===== src/rtl/sobel_host_ctrl_if.sv =====
`default_nettype none
// ============================================================================
//  Module   : sobel_host_ctrl_if
//  Purpose  : Bundles the host controller's data streams and the accelerator
//             memory/control bus.
//  Modports : master - the host controller (sobel_host_ctrl)
//             slave  - the surrounding system (source, sink, accelerator)
//  Signals  : s_*          input pixel stream (valid/ready)
//             m_*          output pixel stream (valid/ready, last)
//             *_imem       input-memory write port
//             start/finish accelerator control
//             *_omem       output-memory read port (registered read)
//  Revision : 1.0 - initial release
// ============================================================================
interface sobel_host_ctrl_if #(
  parameter int ADDR_WIDTH = 16,
  parameter int DATA_WIDTH = 8
) ();
  logic                  s_valid_i;
  logic                  s_ready_o;
  logic [DATA_WIDTH-1:0] s_data_i;
  logic                  m_valid_o;
  logic                  m_ready_i;
  logic [DATA_WIDTH-1:0] m_data_o;
  logic                  m_last_o;
  logic                  wr_en_imem_o;
  logic [ADDR_WIDTH-1:0] addr_imem_o;
  logic [DATA_WIDTH-1:0] data_imem_o;
  logic                  start_o;
  logic                  finish_i;
  logic                  rd_en_omem_o;
  logic [ADDR_WIDTH-1:0] addr_omem_o;
  logic [DATA_WIDTH-1:0] data_omem_i;

  modport master (
    input  s_valid_i, s_data_i, m_ready_i, finish_i, data_omem_i,
    output s_ready_o, m_valid_o, m_data_o, m_last_o,
           wr_en_imem_o, addr_imem_o, data_imem_o, start_o,
           rd_en_omem_o, addr_omem_o
  );

  modport slave (
    output s_valid_i, s_data_i, m_ready_i, finish_i, data_omem_i,
    input  s_ready_o, m_valid_o, m_data_o, m_last_o,
           wr_en_imem_o, addr_imem_o, data_imem_o, start_o,
           rd_en_omem_o, addr_omem_o
  );
endinterface
`default_nettype wire


===== src/rtl/sobel_host_ctrl.sv =====
`default_nettype none
// ============================================================================
//  Module   : sobel_host_ctrl
//  Purpose  : Host-side controller for the sobel accelerator. Streams one
//             frame into the input memory, pulses start, waits for finish,
//             then reads the output memory back onto a valid/ready sink.
//  Ports    : clk_i        clock, rising edge
//             rst_i        asynchronous active-high reset
//             cmd_start_i  frame request, sampled in IDLE only
//             busy_o       high outside IDLE
//             done_o       one-cycle pulse after the last pixel is delivered
//             bus          sobel_host_ctrl_if.master (streams + memory bus)
//  Revision : 1.0 - initial release
// ============================================================================
module sobel_host_ctrl #(
  parameter int ADDR_WIDTH = 16,
  parameter int DATA_WIDTH = 8,
  parameter int NUM_PIXELS = 65536
) (
  input  logic               clk_i,
  input  logic               rst_i,
  input  logic               cmd_start_i,
  output logic               busy_o,
  output logic               done_o,
  sobel_host_ctrl_if.master  bus
);

  // One extra bit so a full-frame count never wraps.
  localparam int                CW         = ADDR_WIDTH + 1;
  localparam logic [CW-1:0]     c_last_idx = CW'(NUM_PIXELS - 1);
  localparam logic [CW-1:0]     c_total    = CW'(NUM_PIXELS);

  typedef enum logic [2:0] {
    S_IDLE  = 3'd0,
    S_LOAD  = 3'd1,
    S_KICK  = 3'd2,
    S_WAIT  = 3'd3,
    S_DRAIN = 3'd4,
    S_DONE  = 3'd5
  } state_t;

  state_t                state_q, state_d;
  logic [CW-1:0]         ld_cnt_q, ld_cnt_d;
  logic [CW-1:0]         rd_cnt_q, rd_cnt_d;
  logic [CW-1:0]         out_cnt_q, out_cnt_d;
  logic [DATA_WIDTH-1:0] fifo_q [2];
  logic [DATA_WIDTH-1:0] fifo_d [2];
  logic                  wr_ptr_q, wr_ptr_d;
  logic                  rd_ptr_q, rd_ptr_d;
  logic [1:0]            fcnt_q, fcnt_d;
  logic                  inflight_q, inflight_d;

  logic                  w_pop;
  logic                  w_issue;
  logic [2:0]            w_committed;

  always_ff @(posedge clk_i or posedge rst_i) begin
    if (rst_i) begin
      state_q    <= S_IDLE;
      ld_cnt_q   <= '0;
      rd_cnt_q   <= '0;
      out_cnt_q  <= '0;
      fifo_q[0]  <= '0;
      fifo_q[1]  <= '0;
      wr_ptr_q   <= 1'b0;
      rd_ptr_q   <= 1'b0;
      fcnt_q     <= '0;
      inflight_q <= 1'b0;
    end else begin
      state_q    <= state_d;
      ld_cnt_q   <= ld_cnt_d;
      rd_cnt_q   <= rd_cnt_d;
      out_cnt_q  <= out_cnt_d;
      fifo_q     <= fifo_d;
      wr_ptr_q   <= wr_ptr_d;
      rd_ptr_q   <= rd_ptr_d;
      fcnt_q     <= fcnt_d;
      inflight_q <= inflight_d;
    end
  end

  always_comb begin
    state_d     = state_q;
    ld_cnt_d    = ld_cnt_q;
    rd_cnt_d    = rd_cnt_q;
    out_cnt_d   = out_cnt_q;
    fifo_d      = fifo_q;
    wr_ptr_d    = wr_ptr_q;
    rd_ptr_d    = rd_ptr_q;
    fcnt_d      = fcnt_q;
    inflight_d  = 1'b0;
    w_pop       = 1'b0;
    w_issue     = 1'b0;
    w_committed = 3'(fcnt_q) + 3'(inflight_q);

    busy_o            = (state_q != S_IDLE);
    done_o            = 1'b0;
    bus.s_ready_o     = 1'b0;
    bus.wr_en_imem_o  = 1'b0;
    bus.addr_imem_o   = '0;
    bus.data_imem_o   = '0;
    bus.start_o       = 1'b0;
    bus.rd_en_omem_o  = 1'b0;
    bus.addr_omem_o   = '0;
    bus.m_valid_o     = 1'b0;
    bus.m_data_o      = '0;
    bus.m_last_o      = 1'b0;

    case (state_q)
      S_IDLE: begin
        if (cmd_start_i) begin
          state_d  = S_LOAD;
          ld_cnt_d = '0;
        end
      end

      S_LOAD: begin
        bus.s_ready_o    = 1'b1;
        bus.wr_en_imem_o = bus.s_valid_i;
        bus.addr_imem_o  = ld_cnt_q[ADDR_WIDTH-1:0];
        bus.data_imem_o  = bus.s_data_i;
        if (bus.s_valid_i) begin
          ld_cnt_d = ld_cnt_q + 1'b1;
          if (ld_cnt_q == c_last_idx) begin
            state_d = S_KICK;
          end
        end
      end

      S_KICK: begin
        bus.start_o = 1'b1;
        state_d     = S_WAIT;
      end

      S_WAIT: begin
        if (bus.finish_i) begin
          state_d   = S_DRAIN;
          rd_cnt_d  = '0;
          out_cnt_d = '0;
          fcnt_d    = '0;
          wr_ptr_d  = 1'b0;
          rd_ptr_d  = 1'b0;
        end
      end

      S_DRAIN: begin
        bus.rd_en_omem_o = 1'b1;
        bus.addr_omem_o  = rd_cnt_q[ADDR_WIDTH-1:0];
        bus.m_valid_o    = (fcnt_q != 2'd0);
        bus.m_data_o     = fifo_q[rd_ptr_q];
        bus.m_last_o     = (fcnt_q != 2'd0) && (out_cnt_q == c_last_idx);
        w_pop            = (fcnt_q != 2'd0) && bus.m_ready_i;

        // Credit the slot freed by this cycle's pop so a steady ready sink
        // sees one pixel per cycle; the sum still never exceeds two slots.
        w_committed = 3'(fcnt_q) + 3'(inflight_q) - 3'(w_pop);
        w_issue     = (w_committed < 3'd2) && (rd_cnt_q < c_total);
        inflight_d  = w_issue;
        if (w_issue) begin
          rd_cnt_d = rd_cnt_q + 1'b1;
        end

        // Registered memory read: data for last cycle's address is here now.
        if (inflight_q) begin
          fifo_d[wr_ptr_q] = bus.data_omem_i;
          wr_ptr_d         = ~wr_ptr_q;
        end
        if (w_pop) begin
          rd_ptr_d  = ~rd_ptr_q;
          out_cnt_d = out_cnt_q + 1'b1;
          if (out_cnt_q == c_last_idx) begin
            state_d = S_DONE;
          end
        end
        fcnt_d = fcnt_q + 2'(inflight_q) - 2'(w_pop);
      end

      S_DONE: begin
        done_o  = 1'b1;
        state_d = S_IDLE;
      end

      default: begin
        state_d = S_IDLE;
      end
    endcase
  end

endmodule
`default_nettype wire


===== src/flat_wrapper.sv =====
// flat-port wrapper written by rule: the top's interface ports become plain ports
module sobel_host_ctrl_flat 
#(
  parameter int ADDR_WIDTH = 16,
  parameter int DATA_WIDTH = 8,
  parameter int NUM_PIXELS = 65536
)
  (clk_i, rst_i, cmd_start_i, busy_o, done_o, bus_s_valid_i, bus_s_data_i, bus_m_ready_i, bus_finish_i, bus_data_omem_i, bus_s_ready_o, bus_m_valid_o, bus_m_data_o, bus_m_last_o, bus_wr_en_imem_o, bus_addr_imem_o, bus_data_imem_o, bus_start_o, bus_rd_en_omem_o, bus_addr_omem_o);
  sobel_host_ctrl_if #(.ADDR_WIDTH(ADDR_WIDTH), .DATA_WIDTH(DATA_WIDTH)) bus_i ();
  input  logic clk_i;
  input  logic rst_i;
  input  logic cmd_start_i;
  output logic busy_o;
  output logic done_o;
  input wire logic [$bits(bus_i.s_valid_i)-1:0] bus_s_valid_i;
  input wire logic [$bits(bus_i.s_data_i)-1:0] bus_s_data_i;
  input wire logic [$bits(bus_i.m_ready_i)-1:0] bus_m_ready_i;
  input wire logic [$bits(bus_i.finish_i)-1:0] bus_finish_i;
  input wire logic [$bits(bus_i.data_omem_i)-1:0] bus_data_omem_i;
  output wire logic [$bits(bus_i.s_ready_o)-1:0] bus_s_ready_o;
  output wire logic [$bits(bus_i.m_valid_o)-1:0] bus_m_valid_o;
  output wire logic [$bits(bus_i.m_data_o)-1:0] bus_m_data_o;
  output wire logic [$bits(bus_i.m_last_o)-1:0] bus_m_last_o;
  output wire logic [$bits(bus_i.wr_en_imem_o)-1:0] bus_wr_en_imem_o;
  output wire logic [$bits(bus_i.addr_imem_o)-1:0] bus_addr_imem_o;
  output wire logic [$bits(bus_i.data_imem_o)-1:0] bus_data_imem_o;
  output wire logic [$bits(bus_i.start_o)-1:0] bus_start_o;
  output wire logic [$bits(bus_i.rd_en_omem_o)-1:0] bus_rd_en_omem_o;
  output wire logic [$bits(bus_i.addr_omem_o)-1:0] bus_addr_omem_o;
  assign bus_i.s_valid_i = bus_s_valid_i;
  assign bus_i.s_data_i = bus_s_data_i;
  assign bus_i.m_ready_i = bus_m_ready_i;
  assign bus_i.finish_i = bus_finish_i;
  assign bus_i.data_omem_i = bus_data_omem_i;
  assign bus_s_ready_o = bus_i.s_ready_o;
  assign bus_m_valid_o = bus_i.m_valid_o;
  assign bus_m_data_o = bus_i.m_data_o;
  assign bus_m_last_o = bus_i.m_last_o;
  assign bus_wr_en_imem_o = bus_i.wr_en_imem_o;
  assign bus_addr_imem_o = bus_i.addr_imem_o;
  assign bus_data_imem_o = bus_i.data_imem_o;
  assign bus_start_o = bus_i.start_o;
  assign bus_rd_en_omem_o = bus_i.rd_en_omem_o;
  assign bus_addr_omem_o = bus_i.addr_omem_o;
  sobel_host_ctrl #(.ADDR_WIDTH(ADDR_WIDTH), .DATA_WIDTH(DATA_WIDTH), .NUM_PIXELS(NUM_PIXELS)) u_core (.clk_i(clk_i), .rst_i(rst_i), .cmd_start_i(cmd_start_i), .busy_o(busy_o), .done_o(done_o), .bus(bus_i));
endmodule

===== config.mk =====
export PLATFORM = asap7
export DESIGN_NAME = sobel_host_ctrl_flat
export DESIGN_NICKNAME = d
export VERILOG_FILES = /design/src/rtl/sobel_host_ctrl_if.sv /design/src/rtl/sobel_host_ctrl.sv /design/src/flat_wrapper.sv
export SDC_FILE = /design/constraint.sdc
export NUM_CORES = 1
export LEC_CHECK = 0
export ABC_AREA = 1
export BUFFER_PORTS_ARGS = -buffer_cell BUFx4_ASAP7_75t_R
export CAP_MARGIN = 40
export CORE_UTILIZATION = 35
export CORNER = TC
export DETAILED_ROUTE_END_ITERATION = 12
export PLACE_DENSITY = 0.58
export SLEW_MARGIN = 20
export SYNTH_ARGS = -nofsm -noshare
export SYNTH_HDL_FRONTEND = slang
export SYNTH_SLANG_ARGS = --single-unit
export TNS_END_PERCENT = 1

===== constraint.sdc =====
# times in ps, capacitances in fF
create_clock -name clk_i -period 740 [get_ports clk_i]
set_clock_uncertainty 5 [all_clocks]
set_input_delay 222 -clock clk_i [delete_from_list [all_inputs] [get_ports clk_i]]
set_output_delay 222 -clock clk_i [all_outputs]
set_load 1 [all_outputs]

==> flow_summary_export.csv, run 1 <==
group,metric,value,unit
run_status,result_of_the_run,"finished clean",
clocking,htreeDepth,3,
logic_synthesis,synth_register_bits,75,
setup_path,r2r_start,"u_core.state_q[0]",
power,p_total,490,uW
clocking,postCtsHoldBufs,0,
logic_synthesis,ys_top_cells_by_count,"NOR2x1 (106), DFFASRHQNx1 (75), NAND2x1 (73)",
logic_synthesis,dominant_combinational_cell_family_by_area_after_synthesis,"simple AND/OR/NAND/NOR gates",
setup_path,worst_setup_path_endpoint,"bus_m_last_o",
logic_synthesis,yosysMostFrequentCell,"NOR2x1",
logic_synthesis,synth_top_cells_by_area,"DFFASRHQNx1 (39%), NOR2x1 (13%), NAND2x1 (8.7%), OAI21x1 (6.0%), AND2x2 (4.4%)",
setup_path,worst_path_largest_cell_delay,85,ps
clocking,cts_max_path_buffers,2,
layout,area_growth_syn_to_layout,20.5,%
timing,tightestPinTransition,249,ps
timing,report.final.slew_viol_count,0,
logic_synthesis,yosysTopAreaCellShare,0.386,
power,power_density,5520,nW/um2
clocking,tritoncts_num_sinks,75,
timing,timing.slew.headroom,0.223,
power,combPwrFrac,0.455,
detailed_routing,routed_wire_length_per_instance,1.75,um
place,placement.io_buffers,77,
clocking,cts.repair_timing.setup_buffer_count,0,
logic_synthesis,synthesized_area_fraction_occupied_by_ao_oa_aoi_and_oai_cells,0.191,
layout,final_util,0.429,
place,post-dp-hpwl,1060,um
layout,share_of_post_route_cells_with_drive_strength_above_1,0.255,
power,switchingPower,226,uW
logic_synthesis,synth_top_flop_cell,"DFFASRHQNx1",
setup_path,timing.reg2reg.worst_path_depth,7,
clocking,clock_tree.root_cell,"BUFx4",
grt,via_count_of_the_first_global_routing_pass,5011,
setup_path,worst-path-max-fanout,17,
setup_path,start_kind,"flop",
floorplanning,core_area,207,um2
grt,track_usage,0.0675,
detailed_routing,pre_antenna_drt_iters,3,
detailed_routing,drt_wl_total,1450,um
floorplanning,top_level_ports,78,
clocking,post_cts.resized_instances,0,
setup_path,cp_data_arrival_time,363,ps
detailed_routing,ant_nets,0,
setup_path,timing.critical_path.from,"u_core.state_q[2]",
logic_synthesis,xor_xnor_fraction_of_synth_area,0.0196,
timing,grt_setup_unrepaired,"no",
grt,first_pass_grt_wire_length,2370,um
timing,achievable_clock_frequency,1690,MHz
floorplanning,number_of_rows_in_the_core_area,53,
hold_path,min_path_type,"reg -> reg",
detailed_routing,detail_route.drc_violations,0,
floorplanning,die_area,273,um2
setup_path,required,513,ps
place,gp_congestion,0.554,
timing,holdWs,52.8,ps
timing,setup_viol,0,
logic_synthesis,synth_area_per_cell,0.129,um2
detailed_routing,detailedRoute.firstIterationViolations,95,
logic_synthesis,synth.lib_cells_used.distinct,29,
flow_run,cap_viol_max_count,0,
logic_synthesis,ys_warn_count,1,
timing,period_minus_slack,590,ps
logic_synthesis,async_flop_share,1.00,
detailed_routing,drt-vias-per-instance,6.19,
floorplanning,floorplan.die.height,16.5,um
logic_synthesis,netlist_area,73.7,um2
logic_synthesis,syn_inst,571,
clocking,clk-insertion-delay-late,65,ps
grt,grt_start_max_net_pins,51,
setup_path,critPathKind,"reg -> out",
power,power_switching_share,0.460,
power,power.ir.vdd_worst,1640,uV
floorplanning,die_w,16.5,um
layout,diodes_inserted,0,
layout,num-nets-final,739,
floorplanning,start_util,0.356,
setup_path,crit_path_cell_trace,"INVx2, NAND3x2, INVx1, OA21x2, AND4x1, BUFx4",
logic_synthesis,synthDominantAreaCellType,"DFFASRHQNx1",
timing,final.period_utilization,0.797,
setup_path,timing.rr.end,"u_core.out_cnt_q[4]",
power,power.sequential.fraction,0.370,
power,leakagePower,0.0696,uW
setup_path,timing.reg2reg.setup_slack,278,ps
clocking,tritoncts.num_buffers,9,
grt,globalRoute.totalOverflow,0,
logic_synthesis,post_synth_and_or_nand_nor_area_fraction,0.339,
setup_path,critPathCaptureType,"output pin",
power,intPower,265,uW
clocking,clkSlewWorstSetupHoldPaths,26,ps
logic_synthesis,ys_seq_area_frac,0.386,
logic_synthesis,post_synthesis_adder_cell_area_fraction,0,
timing,hold_violations,0,
detailed_routing,routed-via-count,5124,
power,clock_power_share,0.175,
setup_path,crit_path_top_delay_cell,"DFFASRHQNx1",
clocking,cts_tree,"built",
layout,n_fill_cell,1097,
timing,fin_setup_tns,0,ps
layout by cell type, fill, tap and decap left out, drive strengths merged:
master / netlist / routed
NAND3: 5 / 5
NOR2: 108 / 108
CKINVDC: 0 / 1
AOI21: 24 / 24
DFFASRHQN: 75 / 75
AND2: 37 / 37
OR4: 1 / 1
AO31: 2 / 2
AND3: 16 / 16
NAND2: 73 / 73
OR3: 19 / 19
INV: 66 / 69
AO21: 27 / 27
BUF: 22 / 95
OR2: 1 / 1
OA21: 29 / 29
AND4: 3 / 3
OAI22: 5 / 5
XOR2: 7 / 7
TIEHI: 1 / 75
XNOR2: 2 / 2
OAI21: 38 / 38
AOI211: 2 / 2
NOR3: 8 / 8
registers in the layout, summed over array words and instances (netlist names):
register and flops:
u_core.fifo_q 16, u_core.rd_cnt_q 17, u_core.state_q 3, u_core.rd_ptr_q 1
u_core.wr_ptr_q 1, u_core.ld_cnt_q 17, u_core.out_cnt_q 17, u_core.inflight_q 1
u_core.fcnt_q 2
power by group through the flow:
stage	clock network, uW	registers [uW]	logic [uW]
floorplan	0	175	195
global placement	0	184	220
detailed placement	0	185	224
CTS	87.7	182	225
global route	91.7	185	236
finish	85.6	182	223
worst max-delay path, delay by kind of cell, from the launching register on:
kind	cells	cell delay (ps)
DFF	1	85
buffers and inverters	3	124
AOI/OAI and AO/OA	1	44
and+or+nand+nor	2	43
cells by family after synthesis:
logic type	count (synthesis)
buffers and inverters	88
xor gates and xnor gates	9
DFF	75
and+or+nand+nor	271
other	1
AOI/OAI and AO/OA	127
per-layer routing:
metal / wire length (um) / track usage / up-vias
M4: 106 / 0.0214 / 58
M2: 589 / 0.161 / 2826
M5: 52 / 0.0213 / 0
M7: 0 / 0 / -
M6: 0 / 0 / 0
M1: - / - / 2035
M3: 697 / 0.128 / 205
area by class of cell:
type,count,area [um2],area share
Clock buffer,12,1.50,0.0169
Clock inverter,4,0.554,0.00624
Inverter,66,2.95,0.0332
Multi-Input combinational cell,407,40.5,0.456
Sequential cell,75,28.4,0.320
Tap cell,106,3.09,0.0348
Tie cell,75,3.28,0.0369
Timing Repair Buffer,83,8.50,0.0957
how the worst min path moves through the flow:
| stage | startpoint | cells past startpoint | endpoint | slack, ps |
|---|---|---|---|---|
| after floorplan | u_core.out_cnt_q[7] | 1 | u_core.out_cnt_q[7] | 52 |
| after global placement | u_core.out_cnt_q[7] | 1 | u_core.out_cnt_q[7] | 54 |
| after detailed placement | u_core.out_cnt_q[15] | 1 | u_core.out_cnt_q[15] | 55 |
| after CTS | u_core.out_cnt_q[7] | 1 | u_core.out_cnt_q[7] | 54 |
| after global routing | u_core.out_cnt_q[7] | 1 | u_core.out_cnt_q[7] | 56 |
| final | u_core.out_cnt_q[7] | 1 | u_core.out_cnt_q[7] | 53 |
per-stage QoR:
stage / instance area (um2) / std cells / worst slack, ps
2_1_floorplan: 76.9 / 645 / 251
3_3_place_gp: 86.6 / 811 / 188
3_5_place_dp: 86.8 / 812 / 198
4_1_cts: 88.8 / 828 / 144
5_1_grt: 88.8 / 828 / 131
6_report: 88.8 / 828 / 150
Power figures use the tool's default switching activity.
==> run 2, diff against run 1 <==
==> constraint.sdc (replaced) <==
# times in ps, capacitances in fF
create_clock -name clk_i -period 550 [get_ports clk_i]
set_clock_uncertainty 5 [all_clocks]
set_input_delay 165 -clock clk_i [delete_from_list [all_inputs] [get_ports clk_i]]
set_output_delay 165 -clock clk_i [all_outputs]
set_load 1 [all_outputs]
==> run 2 against run 1 <==
Compared with the run above:
- clock power up 37%
- flip-flop and latch count unchanged
- global-route usage up 0.074 points
- sequential share of layout area about the same
- cell area about the same
- hold slack better by 0.47 ps
- routed wire length up 1.5%
- via count up 2.0%
- sequential power up 35%
- combinational power up 35%
- die area unchanged
- core utilization about the same
==> flow_summary_export.csv, run 2 (synthesized netlist as in run 1, its figures left out) <==
group,metric,value,unit
run_status,result_of_the_run,"finished clean",
grt,grt_start_max_net_pins,56,
place,post-dp-hpwl,1090,um
place,gp_congestion,0.560,
setup_path,start_kind,"flop",
setup_path,timing.reg2reg.worst_path_depth,8,
hold_path,min_path_type,"reg -> reg",
timing,timing.slew.headroom,0.518,
clocking,tritoncts.num_buffers,9,
layout,layout_common_cells,"NOR2x1 (106), BUFx4 (86), DFFASRHQNx1 (75), TIEHIx1 (75), NAND2x1 (73)",
floorplanning,die_w,16.5,um
setup_path,cp_data_arrival_time,336,ps
detailed_routing,drt-vias-per-instance,6.30,
timing,final.period_utilization,0.920,
grt,via_count_of_the_first_global_routing_pass,5051,
floorplanning,die_area,273,um2
timing,fin_setup_tns,0,ps
layout,share_of_post_route_cells_with_drive_strength_above_1,0.257,
layout,diodes_inserted,0,
timing,period_minus_slack,506,ps
power,leakagePower,0.0700,uW
detailed_routing,pre_antenna_drt_iters,4,
layout,largest_registers,"u_core.ld_cnt_q x17, u_core.out_cnt_q x17, u_core.rd_cnt_q x17",
clocking,cts_tree,"built",
floorplanning,floorplan.die.height,16.5,um
timing,grt_setup_unrepaired,"no",
detailed_routing,ant_nets,0,
floorplanning,start_util,0.356,
clocking,postCtsHoldBufs,0,
hold_path,timing.hold.worst_path_depth,1,
detailed_routing,detail_route.drc_violations,0,
setup_path,timing.reg2reg.setup_slack,120,ps
floorplanning,core_area,207,um2
setup_path,r2r_start,"u_core.state_q[0]",
detailed_routing,detailedRoute.firstIterationViolations,60,
setup_path,critPathCaptureType,"output pin",
clocking,clock_tree.root_cell,"BUFx4",
flow_run,cap_viol_max_count,0,
timing,setup_viol,0,
setup_path,critPathKind,"reg -> out",
floorplanning,number_of_rows_in_the_core_area,53,
hold_path,hold-path-endpoint,"u_core.out_cnt_q[7]",
layout,area_growth_syn_to_layout,20.6,%
place,placement.io_buffers,77,
detailed_routing,route.m3.wl,703,um
layout,n_fill_cell,1075,
layout,multi_input_comb_area,40.5,um2
timing,hold_violations,0,
detailed_routing,highest_layer,"M5",
clocking,clk-insertion-delay-late,66,ps
layout,final_common_cell,"NOR2x1",
power,power_density,7480,nW/um2
setup_path,timing.rr.end,"u_core.out_cnt_q[6]",
power,power.ir.vdd_worst,2300,uV
clocking,cts_max_path_buffers,2,
clocking,tritoncts_num_sinks,75,
clocking,post_cts.resized_instances,0,
setup_path,required,380,ps
timing,achievable_clock_frequency,1980,MHz
detailed_routing,drt_wl_total,1470,um
setup_path,worst-path-max-fanout,6,
clocking,cts.repair_timing.setup_buffer_count,0,
detailed_routing,m2Wirelength,604,um
timing,holdWs,53.3,ps
detailed_routing,routed-wl-m4,105,um
hold_path,hp-start,"u_core.out_cnt_q[7]",
timing,report.final.slew_viol_count,0,
grt,globalRoute.totalOverflow,0,
layout,sequential_cell_area_in_the_final_layout,28.4,um2
clocking,clkSlewWorstSetupHoldPaths,26,ps
detailed_routing,routed-via-count,5225,
grt,track_usage,0.0682,
layout,num-nets-final,741,
timing,tightestPinTransition,154,ps
detailed_routing,routed_wire_length_per_instance,1.77,um
clocking,htreeDepth,3,
floorplanning,top_level_ports,78,
grt,first_pass_grt_wire_length,2400,um
==> run 2: metrics by stage <==
stage                      util  worst slack, ps  power (uW)  std cells  area [um2]
final                     0.429             44.1         664        830        88.9
after global routing      0.429             31.9         693        830        88.9
after floorplan               -              118         497        645        76.9
after CTS                 0.429             41.7         669        830        88.9
after detailed placement  0.420              110         552        814        87.0
after global placement    0.420              115         547        814        87.0
==> run 2: where the power goes <==
part / total (uW) / switching [uW] / internal (uW)
combinational: 302 / 179 / 122
clock: 117 / 62.8 / 54.6
sequential: 245 / 64.2 / 181
total: 664 / 306 / 358
==> run 2: worst max-delay path by stage <==
stage	endpoint	slack [ps]	from
6_report	bus_addr_imem_o[13]	44	u_core.state_q[1]
5_1_grt	bus_m_data_o[2]	32	u_core.rd_ptr_q
4_1_cts	bus_m_data_o[2]	42	u_core.rd_ptr_q
3_5_place_dp	u_core.out_cnt_q[4]	110	bus_m_ready_i
3_3_place_gp	u_core.out_cnt_q[4]	115	bus_finish_i
2_1_floorplan	bus_m_data_o[0]	118	u_core.state_q[2]
==> run 2: per-layer routing <==
layer  vias up  global-route usage
M2        2897               0.158
M7           -                   0
M3         228               0.135
M1        2039                   -
M6           0                   0
M5           0              0.0207
M4          61              0.0210
==> run 2: area by class of cell <==
class / count / area share
Multi-Input combinational cell: 407 / 0.456
Tap cell: 106 / 0.0348
Tie cell: 75 / 0.0369
Timing Repair Buffer: 85 / 0.0983
Inverter: 66 / 0.0331
Clock buffer: 12 / 0.0169
Clock inverter: 4 / 0.00410
Sequential cell: 75 / 0.320
==> run 2: critical path, stage by stage, from the launching register on <==
cell	delay, ps
DFFASRHQNx1	92
NAND2x1	48
NOR2x1	26
INVx1	44
NOR2x1	26
BUFx4	32
==> run 3, diff against run 2 <==
==> constraint.sdc (replaced) <==
# times in ps, capacitances in fF
create_clock -name clk_i -period 530 [get_ports clk_i]
set_clock_uncertainty 5 [all_clocks]
set_input_delay 159 -clock clk_i [delete_from_list [all_inputs] [get_ports clk_i]]
set_output_delay 159 -clock clk_i [all_outputs]
set_load 1 [all_outputs]
==> run 3 against run 2 <==
Compared with the run above:
- first-iteration DRC count grew 85%
- largest cell class unchanged
- sequential share of layout area about the same
- hold slack better by 1.4 ps
==> flow_summary_export.csv, run 3 (synthesized netlist as in run 1, its figures left out) <==
group,metric,value,unit
run_status,result_of_the_run,"finished clean",
place,pre_cts_slack,73.9,ps
timing,hold_violations,0,
timing,period_minus_slack,516,ps
grt,globalRoute.totalOverflow,0,
timing,tightestPinTransition,157,ps
setup_path,worst_path_largest_cell_delay,97,ps
power,leakagePower,0.0695,uW
layout,final_common_cell,"NOR2x1",
layout,n_fill_cell,1086,
timing,grt_setup_unrepaired,"no",
detailed_routing,ant_nets,0,
detailed_routing,pre_antenna_drt_iters,3,
power,power_density,7630,nW/um2
clocking,tritoncts.num_buffers,9,
layout,multi_input_comb_area,40.5,um2
place,post-dp-hpwl,1070,um
power,power.ir.vdd_worst,1920,uV
detailed_routing,routed_wire_length_per_instance,1.76,um
clocking,clock_tree.root_cell,"BUFx4",
layout,layout_common_cells,"NOR2x1 (106), BUFx4 (86), DFFASRHQNx1 (75), TIEHIx1 (75), NAND2x1 (73)",
setup_path,timing.reg2reg.setup_slack,70,ps
setup_path,crit_path_top_delay_cell,"DFFASRHQNx1",
timing,final.period_utilization,0.973,
place,placement.io_buffers,77,
setup_path,worst-path-max-fanout,36,
timing,timing.slew.headroom,0.510,
power,intPower,360,uW
layout,num-nets-final,741,
place,place.detailed.instances,814,
place,gp_congestion,0.562,
power,combPwrFrac,0.467,
detailed_routing,drt-vias-per-instance,6.29,
floorplanning,number_of_rows_in_the_core_area,53,
hold_path,min_path_type,"reg -> reg",
detailed_routing,detailedRoute.firstIterationViolations,111,
floorplanning,die_area,273,um2
power,clock_power_share,0.161,
clocking,htreeDepth,3,
grt,via_count_of_the_first_global_routing_pass,4950,
setup_path,required,366,ps
timing,fin_setup_tns,0,ps
floorplanning,floorplan.die.height,16.5,um
floorplanning,core_area,207,um2
layout,share_of_post_route_cells_with_drive_strength_above_1,0.257,
timing,final_critical_path_setup_slack,14.2,ps
clocking,tritoncts_num_sinks,75,
setup_path,start_kind,"flop",
power,switchingPower,317,uW
clocking,cts_max_path_buffers,2,
setup_path,crit_path_cell_trace,"NAND3x2, BUFx3, NOR2x1, BUFx4",
power,power.sequential.fraction,0.372,
clocking,cts_tree,"built",
timing,report.final.slew_viol_count,0,
detailed_routing,drt_wl_total,1460,um
setup_path,cp_data_arrival_time,352,ps
clocking,clk-insertion-delay-late,66,ps
grt,first_pass_grt_wire_length,2350,um
layout,diodes_inserted,0,
detailed_routing,routed-via-count,5219,
layout,area_growth_syn_to_layout,20.5,%
timing,setup_viol,0,
floorplanning,start_util,0.356,
layout,largest_registers,"u_core.ld_cnt_q x17, u_core.out_cnt_q x17, u_core.rd_cnt_q x17",
power,power_switching_share,0.468,
clocking,postCtsHoldBufs,0,
clocking,post_cts.resized_instances,0,
layout,layout.cells.non_filler,830,
floorplanning,die_w,16.5,um
detailed_routing,detail_route.drc_violations,0,
timing,achievable_clock_frequency,1940,MHz
floorplanning,top_level_ports,78,
setup_path,critPathCaptureType,"output pin",
flow_run,cap_viol_max_count,0,
layout,sequential_cell_area_in_the_final_layout,28.4,um2
timing,holdWs,54.7,ps
grt,track_usage,0.0674,
clocking,clkSlewWorstSetupHoldPaths,24,ps
grt,grt_start_max_net_pins,49,
setup_path,critPathKind,"reg -> out",
clocking,cts.repair_timing.setup_buffer_count,0,
==> run 3: changes by cell type in the layout (fill, tap and decap cells not counted) <==
| cell | previous run | this run |
|---|---|---|
| BUFx2 | 0 | 1 |
| INVx3 | 2 | 3 |
| INVx5 | 1 | 0 |
| INVx4 | 0 | 1 |
| BUFx10 | 2 | 1 |
| INVx6 | 1 | 0 |
| BUFx8 | 1 | 0 |
| CKINVDCx5p33 | 0 | 1 |
==> run 3: critical path: cells and delay by family (launching register included) <==
family | cells | cell delay (ps)
flops | 1 | 97
buf+inv | 2 | 105
simple gates | 2 | 72
==> run 3: path summary, 6_finish.rpt <==
path / from / endpoint / cells past startpoint
worst max-delay path: u_core.state_q[0] / bus_addr_omem_o[13] / 4
worst min-delay path: u_core.out_cnt_q[7] / u_core.out_cnt_q[7] / 1
worst max register to register: u_core.state_q[0] / u_core.out_cnt_q[6] / 8
worst min register to register: u_core.out_cnt_q[7] / u_core.out_cnt_q[7] / 1
max in group asynchronous: rst_i / u_core.rd_cnt_q[7] / 3
min in group asynchronous: rst_i / u_core.fifo_q[1] / 2
==> run 3: cell type report <==
class | instances | area share
multi-input cells | 407 | 0.456
flip-flops and latches | 75 | 0.320
repair buffers | 85 | 0.0983
tie cells | 75 | 0.0369
well taps | 106 | 0.0348
inverters | 66 | 0.0332
clock buffers | 11 | 0.0135
clock inverters | 5 | 0.00706
==> run 3: power groups by stage <==
| stage | Combinational (uW) | Clock [uW] | Sequential, uW |
|---|---|---|---|
| 5_1_grt | 335 | 118 | 257 |
| 3_3_place_gp | 314 | 0 | 255 |
| 6_report | 316 | 109 | 252 |
| 3_5_place_dp | 318 | 0 | 256 |
| 4_1_cts | 318 | 113 | 252 |
| 2_1_floorplan | 272 | 0 | 244 |
==> run 3: through the flow <==
step	area (um2)	util	power (uW)
2_1_floorplan	76.9	-	515
3_3_place_gp	87.0	0.420	569
3_5_place_dp	87.0	0.420	574
4_1_cts	88.8	0.429	683
5_1_grt	88.8	0.429	709
6_report	88.8	0.429	677
==> run 3: metal layers <==
layer | wire length, um | part of all wire | track usage | vias to the layer above
M1 | - | - | - | 2039
M2 | 610 | 0.42 | 0.157 | 2907
M3 | 690 | 0.47 | 0.131 | 211
M4 | 104 | 0.071 | 0.0196 | 62
M5 | 58 | 0.040 | 0.0225 | 0
M6 | 0 | 0 | 0 | 0
M7 | 0 | 0 | 0 | -
